### src/rtl/prog_mem_loader_pkg.sv
// prog_mem_loader_pkg: shared state encoding, frame magic, error codes and default depth.
package prog_mem_loader_pkg;
  typedef enum logic [2:0] {S_IDLE, S_LEN0, S_LEN1, S_PAYLOAD, S_CHECK, S_DONE, S_ERROR} state_e;
  localparam logic [7:0] LOADER_MAGIC = 8'hA5;
  localparam logic [1:0] ERR_NONE = 2'd0;
  localparam logic [1:0] ERR_LEN = 2'd1;
  localparam logic [1:0] ERR_TIMEOUT = 2'd2;
  localparam logic [1:0] ERR_CSUM = 2'd3;
  localparam int I_MEM_DEPTH = 2048;
endpackage

### src/rtl/prog_loader_packer.sv
// prog_loader_packer: big-endian byte-to-word shifter; word_valid_o flags the 4th byte of a word.
module prog_loader_packer (
  input  logic        clk,
  input  logic        rst_n,
  input  logic        clr_i,
  input  logic        byte_valid_i,
  input  logic [7:0]  byte_i,
  output logic [31:0] word_o,
  output logic        word_valid_o
);
  logic [23:0] word_q;
  logic [1:0]  cnt_q;
  assign word_o = {word_q, byte_i};
  assign word_valid_o = byte_valid_i && cnt_q == 2'd3;
  always_ff @(posedge clk or negedge rst_n)
    if (!rst_n) begin
      word_q <= '0;
      cnt_q <= '0;
    end else if (clr_i) begin
      word_q <= '0;
      cnt_q <= '0;
    end else if (byte_valid_i) begin
      word_q <= {word_q[15:0], byte_i};
      cnt_q <= cnt_q + 2'd1;
    end
endmodule

### src/rtl/prog_mem_loader.sv
// prog_mem_loader: framed byte stream to imem writer; holds the core until a valid image lands.
// Optional trailing checksum byte enabled by defining PROG_LOADER_CHECKSUM_EN.
module prog_mem_loader
  import prog_mem_loader_pkg::*;
#(
  parameter int MEM_DEPTH = I_MEM_DEPTH,
  parameter int WADDR_WIDTH = $clog2(MEM_DEPTH),
  parameter int TIMEOUT_CYCLES = 1000000
) (
  input  logic                   clk,
  input  logic                   rst_n,
  input  logic                   in_valid,
  input  logic [7:0]             in_data,
  output logic                   in_ready,
  output logic                   mem_we,
  output logic [WADDR_WIDTH-1:0] mem_waddr,
  output logic [31:0]            mem_wdata,
  output logic                   core_hold,
  output logic                   load_done,
  output logic                   load_err,
  output logic [1:0]             err_code
);
  localparam int TW = $clog2(TIMEOUT_CYCLES + 1);
  state_e state_q;
  logic in_ready_q, mem_we_q, core_hold_q, load_done_q, load_err_q;
  logic [WADDR_WIDTH-1:0] mem_waddr_q, idx_q;
  logic [31:0] mem_wdata_q, word;
  logic [1:0] err_code_q;
  logic [15:0] len_q, n_len;
  logic [TW-1:0] tmo_q;
  logic hs, idle_st, start, tmo_hit, word_valid, last_word, to_fin, to_done;
  assign hs = in_valid && in_ready_q;
  assign idle_st = state_q inside {S_IDLE, S_DONE, S_ERROR};
  assign start = hs && idle_st && in_data == LOADER_MAGIC;
  assign tmo_hit = !idle_st && !hs && tmo_q == TW'(TIMEOUT_CYCLES - 1);
  assign n_len = {in_data, len_q[7:0]};
  assign last_word = 16'(idx_q) + 16'd1 == len_q;
  assign to_fin = hs && ((state_q == S_LEN1 && n_len == 16'd0) ||
                         (state_q == S_PAYLOAD && word_valid && last_word));
`ifdef PROG_LOADER_CHECKSUM_EN
  logic [7:0] sum_q;
  logic csum_ok;
  localparam state_e FIN_STATE = S_CHECK;
  assign csum_ok = 8'(sum_q + in_data) == 8'h00;
  assign to_done = hs && state_q == S_CHECK && csum_ok;
  always_ff @(posedge clk or negedge rst_n)
    if (!rst_n) sum_q <= '0;
    else if (start) sum_q <= '0;
    else if (hs && state_q == S_PAYLOAD) sum_q <= sum_q + in_data;
`else
  localparam state_e FIN_STATE = S_DONE;
  assign to_done = to_fin;
`endif
  prog_loader_packer u_packer (
    .clk          (clk),
    .rst_n        (rst_n),
    .clr_i        (start),
    .byte_valid_i (hs && state_q == S_PAYLOAD),
    .byte_i       (in_data),
    .word_o       (word),
    .word_valid_o (word_valid)
  );
  always_ff @(posedge clk or negedge rst_n)
    if (!rst_n) begin
      state_q <= S_IDLE;
      in_ready_q <= 1'b0;
      mem_we_q <= 1'b0;
      mem_waddr_q <= '0;
      mem_wdata_q <= '0;
      core_hold_q <= 1'b1;
      load_done_q <= 1'b0;
      load_err_q <= 1'b0;
      err_code_q <= ERR_NONE;
      len_q <= '0;
      idx_q <= '0;
      tmo_q <= '0;
    end else begin
      in_ready_q <= 1'b1;
      mem_we_q <= 1'b0;
      tmo_q <= (hs || idle_st) ? '0 : tmo_q + 1'b1;
      case (state_q)
        S_LEN0: if (hs) begin
          len_q[7:0] <= in_data;
          state_q <= S_LEN1;
        end
        S_LEN1: if (hs) begin
          len_q <= n_len;
          idx_q <= '0;
          state_q <= n_len > 16'(MEM_DEPTH) ? S_ERROR : S_PAYLOAD;
          if (n_len > 16'(MEM_DEPTH)) begin
            load_err_q <= 1'b1;
            err_code_q <= ERR_LEN;
          end
        end
        S_PAYLOAD: if (word_valid) begin
          mem_we_q <= 1'b1;
          mem_waddr_q <= idx_q;
          mem_wdata_q <= word;
          idx_q <= idx_q + 1'b1;
        end
`ifdef PROG_LOADER_CHECKSUM_EN
        S_CHECK: if (hs && !csum_ok) begin
          state_q <= S_ERROR;
          load_err_q <= 1'b1;
          err_code_q <= ERR_CSUM;
        end
`endif
        default: if (start) begin
          state_q <= S_LEN0;
          core_hold_q <= 1'b1;
          load_done_q <= 1'b0;
          load_err_q <= 1'b0;
          err_code_q <= ERR_NONE;
        end
      endcase
      if (to_fin) state_q <= FIN_STATE;
      if (to_done) begin
        state_q <= S_DONE;
        core_hold_q <= 1'b0;
        load_done_q <= 1'b1;
      end
      if (tmo_hit) begin
        state_q <= S_ERROR;
        load_err_q <= 1'b1;
        err_code_q <= ERR_TIMEOUT;
      end
    end
  assign in_ready = in_ready_q;
  assign mem_we = mem_we_q;
  assign mem_waddr = mem_waddr_q;
  assign mem_wdata = mem_wdata_q;
  assign core_hold = core_hold_q;
  assign load_done = load_done_q;
  assign load_err = load_err_q;
  assign err_code = err_code_q;
endmodule
### config.mk
export PLATFORM = asap7
export DESIGN_NAME = prog_mem_loader
export DESIGN_NICKNAME = d
export VERILOG_FILES = /design/src/rtl/prog_mem_loader_pkg.sv /design/src/rtl/prog_loader_packer.sv /design/src/rtl/prog_mem_loader.sv
export SDC_FILE = /design/constraint.sdc
export NUM_CORES = 1
export LEC_CHECK = 0
export ABC_AREA = 1
export BUFFER_PORTS_ARGS = -buffer_cell BUFx3_ASAP7_75t_R
export CAP_MARGIN = 0
export CORE_MARGIN = 0.75
export CORE_UTILIZATION = 60
export CORNER = BC
export CTS_CLUSTER_SIZE = 16
export DETAILED_ROUTE_END_ITERATION = 6
export PLACE_DENSITY_LB_ADDON = 0.08
export SETUP_SLACK_MARGIN = 50.0
export SYNTH_ARGS = -nofsm -noshare
export SYNTH_HDL_FRONTEND = slang
export SYNTH_HIERARCHICAL = 1
export SYNTH_MINIMUM_KEEP_SIZE = 0
export SYNTH_SLANG_ARGS = --single-unit
### constraint.sdc
# times in ps, capacitances in fF
create_clock -name clk -period 390 [get_ports clk]
set_clock_uncertainty 15 [all_clocks]
set_input_delay 19.5 -clock clk [delete_from_list [all_inputs] [get_ports clk]]
set_output_delay 19.5 -clock clk [all_outputs]
set_load 2 [all_outputs]
==> metrics.md, run 1 <==
| Metric | Value |
|---|---|
| Unrepaired setup endpoints after global routing | `no` |
| Fillers | `773` |
| Yosys top cell by area | `DFFASRHQNx1` |
| Die X | `14.2 um` |
| Top-area cell type share of the netlist area | `49.7%` |
| Antenna Nets Post-Route | `0` |
| Vias in the first global route | `6196` |
| Register bit count reported by yosys | `126` |
| Area of the core | `157 um2` |
| Port buffer count | `60` |
| Final setup fails | `0` |
| First-pass GRT wire length | `2880 um` |
| First DRT Iteration DRCs | `183` |
| Wirelength, routed | `1720 um` |
| Routed len/inst | `1.69 um` |
| CP required | `429 ps` |
| Detailed-placement wirelength estimate | `1210 um` |
| Fin area | `116 um2` |
| Worst slack, placed | `31.0 ps` |
| Pwr dens | `15800 nW/um2` |
| Pwr Total | `1840 uW` |
| Final Max Slew Viols | `0` |
| Maximum fanout along the worst path | `55` |
| Post-route setup slack | `49.0 ps` |
| Number of antenna cells inserted | `0` |
| Mapped Avg Cell Area | `0.139 um2` |
| Clock slew at reported path FFs | `11 ps` |
| CTS tree | `built` |
| Number of core rows | `46` |
| Synth warn | `33` |
| Worst-margin pin slew | `246 ps` |
| Area Overhead vs Synth | `20.9%` |
| Global route overflow | `0` |
| Largest net degree at the start of global routing | `69` |
| Synth top area cells | `DFFASRHQNx1 50%, INVx1 6.9%, NOR2x1 5.9%, AO21x1 5.6%, NAND2x1 5.6%` |
| Initial core utilization | `61.2%` |
| Max Clock Freq | `2930 MHz` |
| CTS Sinks | `126` |
| GRT Resource Usage Total | `11.4%` |
| DRC viols | `0` |
| Die area | `200 um2` |
| Clock root buffer | `BUFx4` |
| Die height | `14.2 um` |
| Setup TNS | `0 ps` |
| Crit path capture type | `register` |
| Post-CTS setup buffer count | `0` |
| Detailed-route vias per instance | `6.38` |
| Peak VDD IR | `5.20 mV` |
| Register area share after synthesis | `49.7%` |
| Worst-Skew Late Latency | `61 ps` |
| Synth unique cells | `34` |
| Minimum clock period | `341 ps` |
| Syn Std Cell Area | `96.1 um2` |
| Slew margin rel. | `23.0%` |
| Outcome | `finished clean` |
| CTS HTree Levels | `4` |
| Cells after synthesis | `690` |
| Share of post-route cells with drive strength above 1 | `20.9%` |
| Num CTS Buffers | `17` |
| IO Pins | `61` |
| P_leak | `0.0565 uW` |
| Hold Crit Class | `input pin to register` |
| Final number of hold-violating endpoints | `0` |
| Class of the most critical setup path | `register to register` |
| MaxCap Viol Count | `0` |
| Iteration count of the initial detailed-routing pass | `4` |
| Tcrit/Tclk final | `87.4%` |
| Worst path arrival time | `380 ps` |
| Routed vias | `6506` |
| Post-layout net count | `926` |
| RePlAce Congestion | `0.558` |
| Startpoint Class | `register` |
| Max Root-Sink Buffers | `2` |
| Placed instance area | `107 um2` |
-- cells by family after synthesis --
kind of cell	count (synthesis)	synth area share (%)
AO/OA/AOI/OAI	128	14.4
XOR/XNOR	14	2.35
buffers and inverters	188	10.1
flip-flops	126	49.7
other	2	0.0911
AND/OR/NAND/NOR	232	23.3
-- Yosys cell counts (all sizes together) --
| cell type | count |
|---|---|
| OR4 | 4 |
| AND3 | 56 |
| OR5 | 1 |
| AND4 | 5 |
| BUF | 33 |
| OAI21 | 16 |
| NOR2 | 69 |
| OA21 | 5 |
| NAND2 | 63 |
| NOR3 | 2 |
| OAI22 | 24 |
| AND5 | 2 |
| DFFASRHQN | 126 |
| INV | 155 |
| AO32 | 4 |
| AOI21 | 12 |
| OR2 | 4 |
| NAND3 | 15 |
| XNOR2 | 2 |
| TIEHI | 2 |
| AO21 | 61 |
| AND2 | 11 |
| XOR2 | 12 |
| AO22 | 6 |
-- per-layer routing --
layer / vias up / track usage [%] / part of all wire (%) / wire (um)
M3: 357 / 24.7 / 54 / 927
M5: 0 / 3.09 / 2.6 / 45
M4: 54 / 2.43 / 8.5 / 146
M1: 2476 / - / - / -
M2: 3619 / 25.5 / 35 / 605
M6: 0 / 0 / 0 / 0
M7: - / 0 / 0 / 0
-- through the flow --
stage	hold slack, ps	utilization, %	std cells
detailed placement	21.5	68.3	940
CTS	0.0826	73.9	1020
floorplan	-21.3	-	815
finish	2.98	74.0	1020
global placement	21.8	68.3	940
global route	0.237	74.0	1020
-- placed cells by master, fill, tap and decap left out, drive strengths merged --
cell type / count
NAND2: 63
NAND3: 15
BUF: 140
AO32: 4
OA21: 5
AND3: 56
AO21: 61
AND4: 5
AO22: 6
NOR3: 2
AND2: 11
OR5: 1
DFFASRHQN: 126
OR4: 4
AND5: 2
TIEHI: 127
AOI21: 12
XNOR2: 2
XOR2: 12
OAI21: 16
OAI22: 24
OR2: 4
INV: 161
NOR2: 69
-- flip-flops by register name, indices dropped and copies added, names as in the netlist --
| name | flops |
|---|---|
| tmo_q | 20 |
| load_done | 1 |
| state_q | 3 |
| idx_q | 11 |
| load_err | 1 |
| err_code | 2 |
| mem_we | 1 |
| u_packer/word_q | 24 |
| in_ready | 1 |
| mem_wdata | 32 |
| core_hold | 1 |
| mem_waddr | 11 |
| len_q | 16 |
| u_packer/cnt_q | 2 |
-- cell type report --
class	instances	area, um2	area share [%]
sequential	126	47.8	41.1
multi-input combinational	374	38.6	33.2
timing repair buffer	114	9.29	8.00
tie	127	5.55	4.78
clock buffer	26	4.77	4.11
inverter	155	6.91	5.95
clock inverter	6	0.554	0.477
tap	92	2.68	2.31
-- power by group --
part           switching (uW)  leakage [uW]  internal (uW)
sequential                123        0.0135            579
clock                     204       0.00487            344
combinational             326        0.0381            264
total                     652        0.0565           1190
-- path summary, 6_finish.rpt --
path,start,to,slack [ps],cells past startpoint
min in group asynchronous,rst_n,core_hold,3,6
max in group asynchronous,rst_n,len_q[15],253,6
worst min register to register,u_packer/word_q[22],u_packer/word_q[22],23,1
worst min-delay path,in_data[5],u_packer/word_q[5],3,6
worst max register to register,state_q[1],idx_q[6],49,10
worst max-delay path,state_q[1],idx_q[6],49,10
-- worst max-delay path, cell delays in order (launching register included) --
cell and delay (ps):
DFFASRHQNx1 48, INVx1 19, AND3x1 23, AND2x2 23, NAND2x1 13, NOR2x1 13
NAND2x1 10, BUFx4 35, INVx3 38, NOR2x2 22, AO32x1 29
-- repair_timing --
item                                    in CTS  in global routing
resized for setup                            2                  3
endpoints found under the setup margin      11                 11
hold buffers                                48                  0
endpoints found under the hold margin      105                  0
Note: power is estimated with default switching activity, not from simulation.
==> run 2, diff against run 1 <==
--- a/config.mk
+++ b/config.mk
@@ -8,7 +8,7 @@
 export ABC_AREA = 1
 export BUFFER_PORTS_ARGS = -buffer_cell BUFx3_ASAP7_75t_R
 export CAP_MARGIN = 0
-export CORE_MARGIN = 0.75
+export CORE_MARGIN = 1.5
 export CORE_UTILIZATION = 60
 export CORNER = BC
 export CTS_CLUSTER_SIZE = 16
==> run 2 against run 1 <==
Power fell by 2.1%. Cell area rose by 0.28%. Critical path depth did not move. Maximum frequency rose by 5.2%.
==> metrics.md, run 2 (synthesis gave the netlist of run 1 again) <==
| Metric | Value |
|---|---|
| Outcome | `finished clean` |
| Num CTS Buffers | `17 (unchanged)` |
| Combinational group share of total power | `32.9% (+0.8 points)` |
| Tcrit/Tclk final | `83.1% (-4.3 points)` |
| Die area | `245 um2 (+22%)` |
| Final Max Slew Viols | `0 (unchanged)` |
| Number of antenna cells inserted | `0 (unchanged)` |
| Max Clock Freq | `3080 MHz (+5.2%)` |
| Vias in the first global route | `6117 (-1.3%)` |
| Peak VDD IR | `4.40 mV (-16%)` |
| Worst path arrival time | `355 ps (-25 ps)` |
| Port buffer count | `60 (unchanged)` |
| Share of post-route cells with drive strength above 1 | `21.6% (+0.68 points)` |
| Minimum clock period | `324 ps (-16.8 ps)` |
| Area of the core | `157 um2 (unchanged)` |
| Routed len/inst | `1.73 um (+2.4%)` |
| Worst-margin pin slew | `275 ps (+28.2 ps)` |
| Internal | `1120 uW (-5.4%)` |
| CTS tree | `built` |
| Switching share of power | `37.7% (+2.2 points)` |
| Setup TNS | `0 ps (unchanged)` |
| Iteration count of the initial detailed-routing pass | `4 (unchanged)` |
| CTS Sinks | `126 (unchanged)` |
| Number of core rows | `46 (unchanged)` |
| Register area | `47.8 um2 (unchanged)` |
| Most frequent CP cell | `NAND2x1` |
| Global route overflow | `0 (unchanged)` |
| Die height | `15.7 um (+11%)` |
| Largest net degree at the start of global routing | `74 (+7.2%)` |
| CTS HTree Levels | `4 (unchanged)` |
| Detailed-route vias per instance | `6.36 (-0.34%)` |
| Die X | `15.7 um (+11%)` |
| Max Root-Sink Buffers | `2 (unchanged)` |
| Worst-Skew Late Latency | `62 ps (about the same)` |
| Commonest cells after routing, fill and taps aside | `150 x INVx1, 127 x TIEHIx1, 126 x DFFASRHQNx1` |
| Final number of hold-violating endpoints | `0 (unchanged)` |
| CP required | `421 ps (-8 ps)` |
| Clock slew at reported path FFs | `11 ps (about the same)` |
| Fillers | `786 (+1.7%)` |
| CP Cell Sequence | `INVx1 > AND3x1 > AND2x2 > NAND2x1 > NOR2x1 > NAND2x1 > BUFx4 > INVx2 > NOR2x2 > AO22x1` |
| Clock share of power | `28.2% (-1.6 points)` |
| Crit-path max cell delay | `48 ps (about the same)` |
| Clock root buffer | `BUFx4` |
| Hold Crit Class | `input pin to asynchronous set/reset pin` |
| CP max-delay cell | `DFFASRHQNx1` |
| Multi-input gate area | `38.6 um2 (unchanged)` |
| DRC viols | `0 (unchanged)` |
| Maximum fanout along the worst path | `55 (unchanged)` |
| Class of the most critical setup path | `register to register` |
| GRT Resource Usage Total | `9.27% (-2.1 points)` |
| Slew margin rel. | `14.2% (-8.8 points)` |
| Post-layout net count | `934 (+0.86%)` |
| Unrepaired setup endpoints after global routing | `no` |
| Flop pwr share | `38.9% (+0.8 points)` |
| Most common cell after layout, fill and taps aside | `INVx1` |
| Wirelength, routed | `1780 um (+3.2%)` |
| Detailed-placement wirelength estimate | `1240 um (+2.5%)` |
| First-pass GRT wire length | `2960 um (+2.6%)` |
| Hold Slack | `9.62 ps (+6.64 ps)` |
| First DRT Iteration DRCs | `168 (-8.2%)` |
| Startpoint Class | `register` |
| Initial core utilization | `61.2% (unchanged)` |
| Max FFs per register | `32 (unchanged)` |
| MaxCap Viol Count | `0 (unchanged)` |
| Crit path buffers/inverters | `3 (unchanged)` |
| CP top delay family | `simple AND/OR/NAND/NOR gates` |
| Area Overhead vs Synth | `21.2%` |
| Crit path capture type | `register` |
| P_leak | `0.0563 uW (-0.29%)` |
| NetSw | `678 uW (+4.0%)` |
| Pwr dens | `15500 nW/um2 (-2.3%)` |
| Final setup fails | `0 (unchanged)` |
| Routed vias | `6535 (+0.45%)` |
| Antenna Nets Post-Route | `0 (unchanged)` |
| RePlAce Congestion | `0.543 (-2.7%)` |
| IO Pins | `61 (unchanged)` |
-- run 2: changes by cell type in the layout (fill, tap and decap cells not counted), sizes merged --
| cell | before | now |
|---|---|---|
| INV | 161 | 167 |
| BUF | 140 | 141 |
| CKINVDC | 0 | 1 |
-- run 2: routing by layer --
metal | vias to the layer above | routed length, um | track usage (%)
M5 | 0 | 36 | 2.24
M1 | 2493 | - | -
M3 | 384 | 969 | 20.4
M2 | 3610 | 627 | 19.9
M6 | 0 | 0 | 0
M4 | 48 | 147 | 2.42
M7 | - | 0 | 0
-- run 2: cell type report --
cell class	count	share of cell area, %
clock inverters	13	1.25
clock buffers	19	3.11
multi-input cells	374	33.2
tie cells	127	4.77
repair buffers	122	8.48
inverters	155	5.92
flip-flops and latches	126	41.0
well taps	92	2.30
-- run 2: power groups by stage --
stage / Combinational (uW) / Sequential (uW) / Clock (uW)
6_report: 593 / 701 / 507
5_1_grt: 623 / 709 / 531
4_1_cts: 591 / 700 / 511
3_5_place_dp: 560 / 709 / 0
3_3_place_gp: 552 / 705 / 0
2_1_floorplan: 452 / 694 / 0
-- run 2: tightest hold or removal path: cells and delay by family --
kind                   cells  cell delay (ps)
buffers and inverters      7               83
-- run 2: per-stage QoR --
step | cells | utilization [%] | worst slack, ps | instance area, um2 | total power (uW)
after floorplan | 815 | - | 56.5 | 102 | 1150
final | 1028 | 74.2 | 65.8 | 116 | 1800
after CTS | 1028 | 74.1 | 54.6 | 116 | 1800
after detailed placement | 940 | 68.3 | 31.1 | 107 | 1270
after global placement | 940 | 68.3 | 41.8 | 107 | 1260
after global routing | 1028 | 74.2 | 52.5 | 116 | 1860
-- run 2: repair_timing --
item | in CTS | in global routing
hold buffers | 56 | 0
hold endpoints to repair | 110 | 0
resized for setup | 2 | 2
setup buffers | 0 | 0
setup endpoints to repair | 11 | 11
-- run 2: worst paths after layout --
| kind | startpoint | depth (start not counted) | endpoint | slack [ps] |
|---|---|---|---|---|
| max in group asynchronous | rst_n | 7 | load_done | 237 |
| worst max-delay path | state_q[1] | 10 | idx_q[9] | 66 |
| worst min-delay path | rst_n | 7 | core_hold | 10 |
| worst min register to register | u_packer/word_q[21] | 1 | u_packer/word_q[21] | 23 |
| min in group clk | in_data[2] | 6 | mem_wdata[2] | 11 |
| worst max register to register | state_q[1] | 10 | idx_q[9] | 66 |
==> run 3, diff against run 2 <==
==> constraint.sdc (replaced) <==
# times in ps, capacitances in fF
create_clock -name clk -period 310 [get_ports clk]
set_clock_uncertainty 15 [all_clocks]
set_input_delay 15.5 -clock clk [delete_from_list [all_inputs] [get_ports clk]]
set_output_delay 15.5 -clock clk [all_outputs]
set_load 2 [all_outputs]
==> run 3 against run 2 <==
Wire length grew 4.6%. Non-clock buffer count grew 37. Register-to-register slack lost 34 ps. Power grew 30%. Core utilization grew 3.1 points. Clock-buffer cell count grew 7. Global-route usage is essentially flat. Sequential power grew 25%.
==> metrics.md, run 3 (synthesis gave the netlist of run 1 again) <==
| Metric | Value |
|---|---|
| Worst-margin pin slew | `263 ps (-11.9 ps)` |
| Final non-filler cell total | `1065 (+3.6%)` |
| CTS Sinks | `126 (unchanged)` |
| Antenna Nets Post-Route | `0 (unchanged)` |
| Largest net degree at the start of global routing | `65 (-12%)` |
| Max Clock Freq | `3590 MHz (+16%)` |
| Outcome | `finished clean` |
| Fin area | `121 um2 (+4.2%)` |
| Crit path capture type | `register` |
| First-pass GRT wire length | `2980 um (+0.64%)` |
| Startpoint Class | `register` |
| Class of the most critical setup path | `register to register` |
| Area Overhead vs Synth | `26.4%` |
| Multi-input gate area | `39.4 um2 (+2.2%)` |
| CP max-delay cell | `DFFASRHQNx1` |
| Placed cell count | `943 (+0.32%)` |
| Setup TNS | `0 ps (unchanged)` |
| Max Root-Sink Buffers | `2 (unchanged)` |
| Worst path arrival time | `310 ps (-45 ps)` |
| CP required | `342 ps (-79 ps)` |
| Minimum clock period | `279 ps (-45.6 ps)` |
| Routed M4 length | `156 um (+6.1%)` |
| Tcrit/Tclk final | `89.9% (+6.7 points)` |
| CTS tree | `built` |
| Initial core utilization | `61.2% (unchanged)` |
| Placed instance area | `108 um2 (+0.55%)` |
| Peak VDD IR | `6.57 mV (+49%)` |
| Die area | `245 um2 (unchanged)` |
| Worst-Skew Late Latency | `62 ps (about the same)` |
| Iteration count of the initial detailed-routing pass | `4 (unchanged)` |
| MaxCap Viol Count | `0 (unchanged)` |
| Wl on M2 | `668 um (+6.5%)` |
| Number of antenna cells inserted | `0 (unchanged)` |
| Final setup fails | `0 (unchanged)` |
| Crit-path max cell delay | `50 ps (+2 ps)` |
| Vias in the first global route | `6223 (+1.7%)` |
| Hold Crit Class | `input pin to register` |
| Commonest cells after routing, fill and taps aside | `146 x INVx1, 127 x TIEHIx1, 126 x DFFASRHQNx1` |
| Final Max Slew Viols | `0 (unchanged)` |
| Max FFs per register | `32 (unchanged)` |
| Wirelength, routed | `1860 um (+4.6%)` |
| Clock root buffer | `BUFx4` |
| Share of post-route cells with drive strength above 1 | `25.4% (+3.8 points)` |
| Die X | `15.7 um (unchanged)` |
| Most common cell after layout, fill and taps aside | `INVx1` |
| Slew margin rel. | `17.9% (+3.7 points)` |
| Routed vias | `6819 (+4.3%)` |
| Hold Slack | `7.71 ps (-1.91 ps)` |
| Routed M3 length | `979 um (+1.0%)` |
| RePlAce Congestion | `0.539 (-0.83%)` |
| IO Pins | `61 (unchanged)` |
| Die height | `15.7 um (unchanged)` |
| CP Cell Sequence | `NOR2x2 > BUFx6f > XOR2x2 > BUFx3 > NOR2x1 > NOR2x1 > NAND3x1 > NOR2x1 > NAND3x1 > NOR2x1 > AOI21x1 > AOI21x1 > NAND2x1 > NAND2x1` |
| Global route overflow | `0 (unchanged)` |
| Routed len/inst | `1.75 um (+0.97%)` |
| Final number of hold-violating endpoints | `0 (unchanged)` |
| GRT Resource Usage Total | `9.25% (-0.023 points)` |
| Fillers | `722 (-8.1%)` |
| Maximum fanout along the worst path | `4 (-93%)` |
| Port buffer count | `60 (unchanged)` |
| Num CTS Buffers | `17 (unchanged)` |
| CTS HTree Levels | `4 (unchanged)` |
| Area of the core | `157 um2 (unchanged)` |
| Register area | `47.8 um2 (unchanged)` |
| Unrepaired setup endpoints after global routing | `yes` |
| DRC viols | `0 (unchanged)` |
| Detailed-route vias per instance | `6.40 (+0.72%)` |
| Clock slew at reported path FFs | `10 ps (about the same)` |
| Post-layout net count | `974 (+4.3%)` |
| Number of core rows | `46 (unchanged)` |
| Most frequent CP cell | `NOR2x1` |
| P_leak | `0.0639 uW (+13%)` |
| Pwr dens | `19300 nW/um2 (+25%)` |
| First DRT Iteration DRCs | `159 (-5.4%)` |
| Detailed-placement wirelength estimate | `1240 um (-0.73%)` |
## run 3: per-stage QoR
| stage | utilization [%] | worst slack [ps] | power [uW] |
|---|---|---|---|
| 2_1_floorplan | - | 11.0 | 1450 |
| 3_3_place_gp | 68.6 | 10.5 | 1590 |
| 3_5_place_dp | 68.6 | 3.28 | 1600 |
| 4_1_cts | 75.7 | 35.5 | 2340 |
| 5_1_grt | 77.3 | 26.5 | 2420 |
| 6_report | 77.3 | 31.4 | 2350 |
## run 3: metal layers
| metal | vias up | track usage (%) | part of all wire (%) |
|---|---|---|---|
| M4 | 64 | 2.52 | 8.4 |
| M2 | 3762 | 20.1 | 36 |
| M7 | - | 0 | 0 |
| M1 | 2570 | - | - |
| M3 | 419 | 19.9 | 53 |
| M5 | 4 | 2.42 | 3.0 |
| M6 | 0 | 0 | 0 |
## run 3: worst max-delay path: cells and delay by family, from the launching register on
kind,cells,cell delay [ps]
compound gates,2,32
xor+xnor,1,28
buf+inv,2,33
flops,1,50
simple gates,9,101
## run 3: final cells by class
cell class | instances | share of cell area [%]
Timing Repair inverter | 1 | 0.0721
Tap cell | 92 | 2.21
Inverter | 155 | 5.81
Sequential cell | 126 | 39.4
Tie cell | 127 | 4.58
Clock buffer | 26 | 4.14
Multi-Input combinational cell | 376 | 32.5
Clock inverter | 3 | 0.192
Timing Repair Buffer | 159 | 11.1
## run 3: worst paths after layout
check	from	to	slack, ps	cells past startpoint
max	idx_q[0]	state_q[1]	31	14
min	in_data[2]	u_packer/word_q[2]	8	7
max reg2reg	idx_q[0]	state_q[1]	31	14
min reg2reg	u_packer/word_q[16]	u_packer/word_q[16]	23	1
max in group asynchronous	rst_n	tmo_q[8]	163	7
min in group asynchronous	rst_n	core_hold	9	7
## run 3: timing repair
item,4_1_cts,5_1_grt
hold buffers,50,0
pin swaps,22,24
resized for setup,8,14
setup buffers,20,20
endpoints found under the hold margin,102,0
gates cloned,1,2
setup endpoints to repair,33,33
## run 3: where the power goes
group | switching [uW] | internal (uW)
combinational | 427 | 350
sequential | 151 | 728
clock | 238 | 454
